## config.mk

```make
export PLATFORM = asap7
export DESIGN_NAME = mbist_cmp_core
export DESIGN_NICKNAME = d
export VERILOG_FILES = /design/src/rtl/mbist_cmp_core.sv
export SDC_FILE = /design/constraint.sdc
export NUM_CORES = 1
export LEC_CHECK = 0
export ABC_AREA = 1
export BUFFER_PORTS_ARGS = -buffer_cell BUFx2_ASAP7_75t_R
export CORE_MARGIN = 0.75
export CORE_UTILIZATION = 42
export CORNER = TC
export CTS_CLUSTER_SIZE = 25
export DETAILED_ROUTE_END_ITERATION = 6
export PLACE_DENSITY = 0.74
export SLEW_MARGIN = 20
export SYNTH_ARGS = -nofsm -noshare
export SYNTH_HDL_FRONTEND = slang
export SYNTH_SLANG_ARGS = --single-unit
```

## constraint.sdc

```tcl
# times in ps, capacitances in fF
create_clock -name clk -period 140 [get_ports clk]
set_clock_uncertainty 10 [all_clocks]
set_input_delay 21 -clock clk [delete_from_list [all_inputs] [get_ports clk]]
set_output_delay 21 -clock clk [all_outputs]
set_load 1 [all_outputs]
```

## src/rtl/mbist_cmp_core.sv

```systemverilog
// Registered unsigned magnitude compare with valid, plus a
// same-cycle mismatch flag for the counter and capture logic.
module mbist_cmp_core #(
  parameter int DATA_W = 8
) (
  input  logic              clk,
  input  logic              rst_n,
  input  logic              in_valid,
  input  logic [DATA_W-1:0] a,
  input  logic [DATA_W-1:0] b,
  output logic              mismatch,
  output logic              res_valid,
  output logic              gt,
  output logic              eq,
  output logic              lt
);

  assign mismatch = (a != b);

  always_ff @(posedge clk or negedge rst_n) begin
    if (!rst_n) begin
      res_valid <= 1'b0;
      gt        <= 1'b0;
      eq        <= 1'b0;
      lt        <= 1'b0;
    end else begin
      res_valid <= in_valid;
      if (in_valid) begin
        gt <= (a > b);
        eq <= (a == b);
        lt <= (a < b);
      end
    end
  end

endmodule

```

# [Yosys cells after proc, flatten, opt, wreduce, memory -nomap -nowiden]
# Cells that the tools add are included.
[word_totals] regBits=4 in_bits=19 output_inout_bits=5
[op_classes] order_cmp=2 eq_ne=2
[ops] op="$eq A8 B8 Y1" count=1
[ops] op="$gt A8 B8 Y1" count=1
[ops] op="$lt A8 B8 Y1" count=1
[ops] op="$ne A8 B8 Y1" count=1

# [Logic depth before layout (Yosys ltp)]
# Gate-level depths: netlist of the first run.
[logic_depth] word_depth=1 depth_mapped=7 depth_no_buf=7

# [Least setup slack after synthesis of the first run]
# No wires, ideal clock.
[synth_path] kind="input port to flip-flop" startpoint="in a[0]" endpoint="reg eq" arrival_ps=123.4 required_time_ps=111.3 path_slack_ps=-12.2 path_stages=7 path_buffers=0 path_cell_list="INVx1 > NAND2x1 > NAND2x1 > NOR2x1 > NAND2x1 > OAI21x1 > AND2x2"
[synth_between] elab_chain_cells=1
[synth_lines] item="start, declared" line="9" rtl="input logic [DATA_W-1:0] a,"
[synth_lines] item="$eq A8 B8 Y1" line="30" rtl="eq <= (a == b);"
[synth_lines] item="end signal, assigned" line="30"
[synth_lines] item="end, declared" line="14" rtl="output logic eq,"
# No other way between the ends.
# A chain may end at the register's enable or synchronous reset.

# [Worst setup path after layout of the first run]
[layout_path] startpoint="in a[3]" endpoint="out mismatch"
[layout_between] elab_chain_cells=1
[layout_lines] item="$ne A8 B8 Y1" line="18" rtl="assign mismatch = (a != b);"
[layout_lines] item="end, declared" line="11" rtl="output logic mismatch,"
# No other way between the ends.

==> flow_summary.ini, run 1 <==
[die]
die_h_um = 5.56
rows = 14
core_area_um2 = 15.3
start_util = 0.451
io_pins = 24
die_area_um2 = 30.9
die_x_um = 5.56

[pwr]
switchingPower_uw = 53.6
internal-power_uw = 106
power.total_uw = 160
p_seq_frac = 0.200
p_leak_nw = 12.2
sw_frac_of_total = 0.336
vdd_ir_drop_max_v = 0.00418
pwr-share-comb = 0.581
p_clk_frac = 0.218
p_per_area_nw_per_um2 = 11800

[routing]
totalWireLength_um = 169
drt-pass1-iter-count = 2
vias = 675
drc = 0
vias_per_cell = 4.75
routedWlPerCell_um = 1.19
ant_nets = 0
drt-initial-drc-count = 5

[placed_design]
globalplace.congestion = 0.501
dp_cells = 128
io_buffers = 23
dp_hpwl_um = 109

[finish]
seq_area_um2 = 1.52
fin_cells = 142
fill_cells = 62
multi_input_area_um2 = 4.84
area_growth_pct = 95.4
num_antenna_cells = 0
drive_above_1_share = 0.535
fin_nets = 135

[global_route]
grt.m3_usage = 0.173
grt_max_degree = 5
grt-busiest-layer = M3
grtUsagem4 = 0.0223
grt-ovfl-total = 0
grt_usage = 0.0741
use_m2 = 0.124
first_global_vias = 709
grt_pass1_wl_um = 263

[timing]
drv_slew = 0
fin_crit_ps = 175
tightest_slew_ps = 28.2
fin_crit_sh = 1.25
max_slew_margin = 0.912
hold_viol_final = 0
setup_viol = 8
fmax_mhz = 5710
grt_setup_unrepaired = true
timing.final.ws_setup_ps = -35.3

[synthesis]
syn_avg_cell_area_um2 = 0.113
seq_area_frac_synth = 0.219
yosysTopAreaCellShare = 0.219
synth_area_um2 = 6.91
synth_cell_type_count = 17
synth_top_area_cell = DFFASRHQNx1
yosys_warnings = 1
synth_cells = 61
synth_seq_cells = 4
ys_top_cells_by_area = DFFASRHQNx1, NAND2x1, NOR2x1, XNOR2x1, AOI21x1

[clock_tree]
clock-root-buffer = BUFx2
path_clk_slew_ps = 10
cts_tree = built
insertion_delay_ps = 34
htreeDepth = 1
clock-sinks = 4
numCtsBuffers = 3
clock_path_buffers = 2

[hold_path]
hold_end = res_valid$_DFF_PN0_
hp-class = input port to flop
hp-start = in_valid
worstHoldPathCells = 2

[critical_path]
required_ps = 109
slowest_stage = OR2x6
r2r_cells = 3
r2r_start = lt$_DFFE_PN0P_
path_cells = BUFx12f -> XNOR2x1 -> NAND2x1 -> INVx1 -> NAND2x1 -> OR2x6 -> BUFx6f
timing.rr.end = lt$_DFFE_PN0P_
slowest_delay_ps = 25
critPathKind = input port to output pin
cp-end-kind = output pin
critPathMostFrequentCell = NAND2x1
ff2ff_setup_slack_ps = -5
cp_top_family = simple AND/OR/NAND/NOR gates
critPathBufInv = 3
cp_max_fo = 2
startpoint_type = input port
crit_arrival_ps = 144

[outcome]
violations = negative setup slack
status = finished, violations left

[job]
drv_cap = 0
[final cells by class]
cell class	count	area share
repair buffers	47	0.383
tie cells	4	0.0130
multi-input cells	41	0.359
flip-flops and latches	4	0.112
clock buffers	3	0.0162
inverters	15	0.0562
well taps	28	0.0605
[cell usage in the layout (no fill, tap or decap), types with 2 or more instances in the layout]
cell / netlist / layout
BUFx4f: 0 / 2
INVx1: 13 / 12
AOI21x1: 5 / 5
BUFx12f: 0 / 4
DFFASRHQNx1: 4 / 4
NAND2x2: 1 / 3
XNOR2x1: 4 / 4
TIEHIx1: 1 / 4
BUFx6f: 0 / 7
INVx3: 0 / 2
OAI21x1: 5 / 5
XOR2x1: 2 / 2
NAND2x1: 10 / 8
BUFx3: 0 / 27
BUFx2: 0 / 10
NOR2x1: 8 / 8
[per-layer routing]
metal | wire length, um | vias to the layer above
M1 | - | 271
M5 | 9 | 0
M6 | 0 | 0
M3 | 93 | 40
M7 | 0 | -
M2 | 53 | 353
M4 | 12 | 11
[Yosys cell counts]
library cell,number
OAI21x1,5
AND2x4,1
XOR2x1,2
XNOR2x1,4
OR2x4,1
NAND2x1,10
NOR2x2,1
DFFASRHQNx1,4
INVx2,2
INVx1,13
AND2x2,1
OAI22x1,1
NOR2x1,8
NAND2x2,1
TIEHIx1,1
AOI21x1,5
OR2x2,1
[worst max-delay path by stage]
stage                     from              to  slack [ps]  cells past startpoint
after floorplan           b[7]  lt$_DFFE_PN0P_         -10                      6
after global placement    b[3]        mismatch         -44                      7
after detailed placement  b[3]        mismatch         -47                      7
after CTS                 b[3]        mismatch         -34                      7
after global routing      a[3]        mismatch         -40                      7
final                     a[3]        mismatch         -35                      7
[what timing repair did]
item                                   4_1_cts  5_1_grt
pin swaps                                   12       20
endpoints found under the hold margin        4        0
setup buffers                                7        4
resized for setup                           17       33
hold buffers                                 3        0
cloned                                       0        0
setup endpoints to repair                    6        8
[metrics by stage]
stage | TNS [ps] | area, um^2 | hold slack, ps | worst slack (ps) | utilization
2_1_floorplan | -24.5 | 7.13 | -10.2 | -9.86 | -
3_3_place_gp | -143 | 10.8 | 5.85 | -43.8 | 0.703
3_5_place_dp | -158 | 10.8 | 5.96 | -47.4 | 0.703
4_1_cts | -121 | 12.3 | 3.03 | -34.1 | 0.805
5_1_grt | -166 | 13.5 | 3.72 | -40.1 | 0.882
6_report | -128 | 13.5 | 4.22 | -35.3 | 0.882
[kinds of logic after synthesis]
logic type | share of synthesized area
AO/OA/AOI/OAI | 0.190
XOR/XNOR | 0.152
buffers and inverters | 0.0992
flip-flops | 0.219
other | 0.00633
AND/OR/NAND/NOR | 0.333
[sequential cells by signal, summed over array words and instances (netlist names)]
name	count
eq	1
gt	1
lt	1
res_valid	1
[power groups by stage]
stage / Clock [mW] / Sequential, mW / Combinational [mW]
finish: 0.0348 / 0.0320 / 0.0927
global route: 0.0375 / 0.0322 / 0.0969
CTS: 0.0347 / 0.0319 / 0.0805
detailed placement: 0 / 0.0327 / 0.0670
global placement: 0 / 0.0326 / 0.0661
floorplan: 0 / 0.0324 / 0.0369
(Power assumes the default switching activity.)
==> run 2, diff against run 1 <==
--- a/config.mk
+++ b/config.mk
@@ -12,6 +12,7 @@
 export CORNER = TC
 export CTS_CLUSTER_SIZE = 25
 export DETAILED_ROUTE_END_ITERATION = 6
+export MAX_ROUTING_LAYER = M5
 export PLACE_DENSITY = 0.74
 export SLEW_MARGIN = 20
 export SYNTH_ARGS = -nofsm -noshare
==> flow_summary.ini, run 2 (synthesized netlist as in run 1, its figures left out) <==
[timing]
grt_setup_unrepaired = true
fin_crit_sh = 1.23
hold_ws_ps = 3.16
setup_viol = 8
tightest_slew_ps = 28.5
hold_viol_final = 0
fmax_mhz = 5790
max_slew_margin = 0.911
timing.final.ws_setup_ps = -32.7
drv_slew = 0
fin_crit_ps = 173

[placed_design]
io_buffers = 23
placed_area_um2 = 10.8
globalplace.congestion = 0.520
dp_hpwl_um = 113
dp_cells = 128
dp_slack_ps = -47.3

[critical_path]
startpoint_type = input port
slowest_delay_ps = 25
timing.rr.end = eq$_DFFE_PN0P_
critPathKind = input port to output pin
ff2ff_setup_slack_ps = -2
cp-end-kind = output pin
required_ps = 109
slowest_stage = OR2x6
crit_arrival_ps = 142
r2r_cells = 3
critPathMostFrequentCell = NAND2x1
cp_max_fo = 2
path_cells = BUFx4f -> XNOR2x1 -> NAND2x1 -> INVx1 -> NAND2x1 -> OR2x6 -> BUFx6f
r2r_start = eq$_DFFE_PN0P_

[pwr]
vdd_ir_drop_max_v = 0.00394
p_per_area_nw_per_um2 = 11700
switchingPower_uw = 53.1
p_clk_frac = 0.220
internal-power_uw = 107
p_leak_nw = 12.7
p_seq_frac = 0.200
sw_frac_of_total = 0.331
pwr-share-comb = 0.580

[clock_tree]
clock-sinks = 4
numCtsBuffers = 3
cts_tree = built
clock_path_buffers = 2
clock-root-buffer = BUFx2
insertion_delay_ps = 35
path_clk_slew_ps = 9
htreeDepth = 1

[global_route]
grt_usage = 0.0960
grt_pass1_wl_um = 259
first_global_vias = 691
grt_max_degree = 5
grt-ovfl-total = 0

[die]
die_x_um = 5.56
die_h_um = 5.56
rows = 14
io_pins = 24
start_util = 0.451
core_area_um2 = 15.3
die_area_um2 = 30.9

[hold_path]
worstHoldPathCells = 2
hold_end = res_valid$_DFF_PN0_
hp-class = input port to flop
hp-start = in_valid

[routing]
drt-initial-drc-count = 0
totalWireLength_um = 166
vias = 672
routedWlPerCell_um = 1.18
drc = 0
ant_nets = 0
drt-pass1-iter-count = 1
vias_per_cell = 4.77

[finish]
final_common_cell = BUFx3
drive_above_1_share = 0.531
multi_input_area_um2 = 4.84
area_growth_pct = 98.7
fin_cells = 141
seq_area_um2 = 1.52
fill_cells = 56
fin_nets = 134
layout_common_cells = BUFx3, INVx1, BUFx2
final_area_um2 = 13.7
num_antenna_cells = 0

[outcome]
status = finished, violations left
violations = negative setup slack

[job]
drv_cap = 0
run 2: cell count changes in the layout (fill, tap and decap cells not counted), sizes merged:
cell	before	now
BUF	50	49
run 2: how the worst max path moves through the flow:
| stage | start | to | slack (ps) | cells after the start |
|---|---|---|---|---|
| after floorplan | b[7] | lt$_DFFE_PN0P_ | -10 | 6 |
| after global placement | b[3] | mismatch | -44 | 7 |
| after detailed placement | b[3] | mismatch | -47 | 7 |
| after CTS | b[3] | mismatch | -34 | 7 |
| after global routing | b[3] | mismatch | -37 | 7 |
| final | b[2] | mismatch | -33 | 7 |
run 2: repair_timing:
| action | 4_1_cts | 5_1_grt |
|---|---|---|
| gates cloned | 0 | 0 |
| pin swaps | 12 | 20 |
| setup buffers | 7 | 3 |
| resized for setup | 17 | 38 |
| endpoints found under the hold margin | 4 | 0 |
| hold buffers | 3 | 0 |
| setup endpoints to repair | 6 | 8 |
run 2: routing by layer:
layer  wire, um  track usage
M5           15       0.0635
M4           12       0.0208
M6            0            -
M7            0            -
M3           83        0.151
M2           55        0.127
run 2: power by group through the flow:
stage	Clock (mW)	Sequential (mW)	Combinational, mW
6_report	0.0353	0.0321	0.0930
2_1_floorplan	0	0.0324	0.0369
3_3_place_gp	0	0.0326	0.0661
4_1_cts	0.0350	0.0319	0.0805
3_5_place_dp	0	0.0327	0.0671
5_1_grt	0.0382	0.0323	0.0973
run 2: area by class of cell:
| cell class | instances | share of cell area |
|---|---|---|
| Inverter | 15 | 0.0552 |
| Sequential cell | 4 | 0.110 |
| Multi-Input combinational cell | 41 | 0.352 |
| Timing Repair Buffer | 46 | 0.394 |
| Clock buffer | 3 | 0.0159 |
| Tap cell | 28 | 0.0594 |
| Tie cell | 4 | 0.0127 |
run 2: worst max-delay path: cells and delay by family:
family,cells,cell delay (ps)
simple gates,3,57
buf+inv,3,41
xor+xnor,1,21
run 2: through the flow:
step / util / setup TNS, ps / total power [mW]
after floorplan: - / -24.5 / 0.0693
after global placement: 0.703 / -143 / 0.0987
after detailed placement: 0.703 / -157 / 0.0997
after CTS: 0.805 / -121 / 0.147
after global routing: 0.897 / -148 / 0.168
final: 0.897 / -110 / 0.160
==> run 3, diff against run 2 <==
--- a/config.mk
+++ b/config.mk
@@ -13,7 +13,7 @@
 export CTS_CLUSTER_SIZE = 25
 export DETAILED_ROUTE_END_ITERATION = 6
 export MAX_ROUTING_LAYER = M5
-export PLACE_DENSITY = 0.74
+export PLACE_DENSITY = 0.75
 export SLEW_MARGIN = 20
 export SYNTH_ARGS = -nofsm -noshare
 export SYNTH_HDL_FRONTEND = slang
==> flow_summary.ini, run 3 (synthesized netlist as in run 1, its figures left out) <==
[outcome]
status = finished, violations left
violations = negative setup slack

[clock_tree]
insertion_delay_ps = 34
path_clk_slew_ps = 9
clock_path_buffers = 2
numCtsBuffers = 3
htreeDepth = 1
cts_tree = built
clock-root-buffer = BUFx2
clock-sinks = 4

[routing]
totalWireLength_um = 148
m3_length_um = 76
drt-m2-wl_um = 49
drc = 0
vias = 653
vias_per_cell = 4.60
wl_m4_um = 12
ant_nets = 0
routedWlPerCell_um = 1.04
drt-pass1-iter-count = 3
route.top_layer_used = M5
drt-initial-drc-count = 2

[pwr]
p_leak_nw = 12.1
vdd_ir_drop_max_v = 0.00382
p_per_area_nw_per_um2 = 11700

[placed_design]
dp_hpwl_um = 120
io_buffers = 23
dp_slack_ps = -47.8
placed_area_um2 = 10.8
dp_cells = 128
globalplace.congestion = 0.519

[die]
core_area_um2 = 15.3
rows = 14
start_util = 0.451
die_h_um = 5.56
die_area_um2 = 30.9
io_pins = 24
die_x_um = 5.56

[finish]
num_antenna_cells = 0
fin_cells = 142
area_growth_pct = 94.9
layout_common_cells = BUFx3, INVx1, NAND2x1, NOR2x1, BUFx2
drive_above_1_share = 0.535
fill_cells = 62
multi_input_area_um2 = 4.84
seq_area_um2 = 1.52
fin_nets = 135
final_common_cell = BUFx3
fin_util = 0.880
final_area_um2 = 13.5

[timing]
max_slew_margin = 0.909
hold_viol_final = 0
drv_slew = 0
timing.final.ws_setup_ps = -31.2
fin_crit_ps = 171
grt_setup_unrepaired = true
setup_viol = 8
tightest_slew_ps = 29.1
fmax_mhz = 5840
fin_crit_sh = 1.22

[global_route]
grt-ovfl-total = 0
grt_max_degree = 5
grt_pass1_wl_um = 271
grt_usage = 0.0952
first_global_vias = 740

[critical_path]
critPathKind = input port to output pin
startpoint_type = input port
cp-end-kind = output pin
cp_max_fo = 2
required_ps = 109
crit_arrival_ps = 140

[job]
drv_cap = 0

[hold_path]
hp-class = input port to flop
run 3: through the flow:
stage               hold WS (ps)  setup TNS, ps  total power, mW
floorplan                  -10.2          -24.5           0.0693
global placement            5.86           -142           0.0986
detailed placement          6.18           -158           0.0998
CTS                         3.53           -107            0.157
global route                3.31           -151            0.165
finish                      4.08           -109            0.158
run 3: repair_timing:
item / in CTS / in global routing
endpoints found under the hold margin: 4 / 0
setup buffers: 9 / 3
cloned: 0 / 0
hold buffers: 3 / 0
pin swaps: 18 / 8
setup endpoints to repair: 7 / 8
resized for setup: 43 / 7
run 3: final timing paths:
path,to,slack [ps],start,cells after the start
min in group asynchronous,eq$_DFFE_PN0P_,15,rst_n,4
worst min register to register,eq$_DFFE_PN0P_,78,eq$_DFFE_PN0P_,3
worst max register to register,eq$_DFFE_PN0P_,-0.9,eq$_DFFE_PN0P_,3
worst min-delay path,res_valid$_DFF_PN0_,4,in_valid,2
max in group asynchronous,res_valid$_DFF_PN0_,88,rst_n,4
worst max-delay path,mismatch,-31,b[2],7
run 3: layout make-up:
type                       count  area share
sequential                     4       0.113
timing repair buffer          47       0.382
inverter                      15      0.0563
tie                            4      0.0130
tap                           28      0.0606
multi-input combinational     41       0.359
clock buffer                   3      0.0162
run 3: critical path: stages:
cell and delay [ps]:
BUFx4f 15, XNOR2x1 20, NAND2x1 17, INVx1 12
NAND2x1 16, OR2x6 24, BUFx6f 14
run 3: where the power goes:
part           internal (mW)  leakage [nW]  total [mW]  switching (mW)
Sequential            0.0306         0.701      0.0319         0.00136
Clock                 0.0215         0.205      0.0345          0.0130
Combinational         0.0534          11.2      0.0911          0.0377
Total                  0.105          12.1       0.158          0.0520
run 3: routing by layer:
metal / vias up / global-route usage
M2: 333 / 0.131
M5: 0 / 0.0433
M1: 271 / -
M4: 14 / 0.0267
M7: - / -
M6: 0 / -
M3: 35 / 0.155
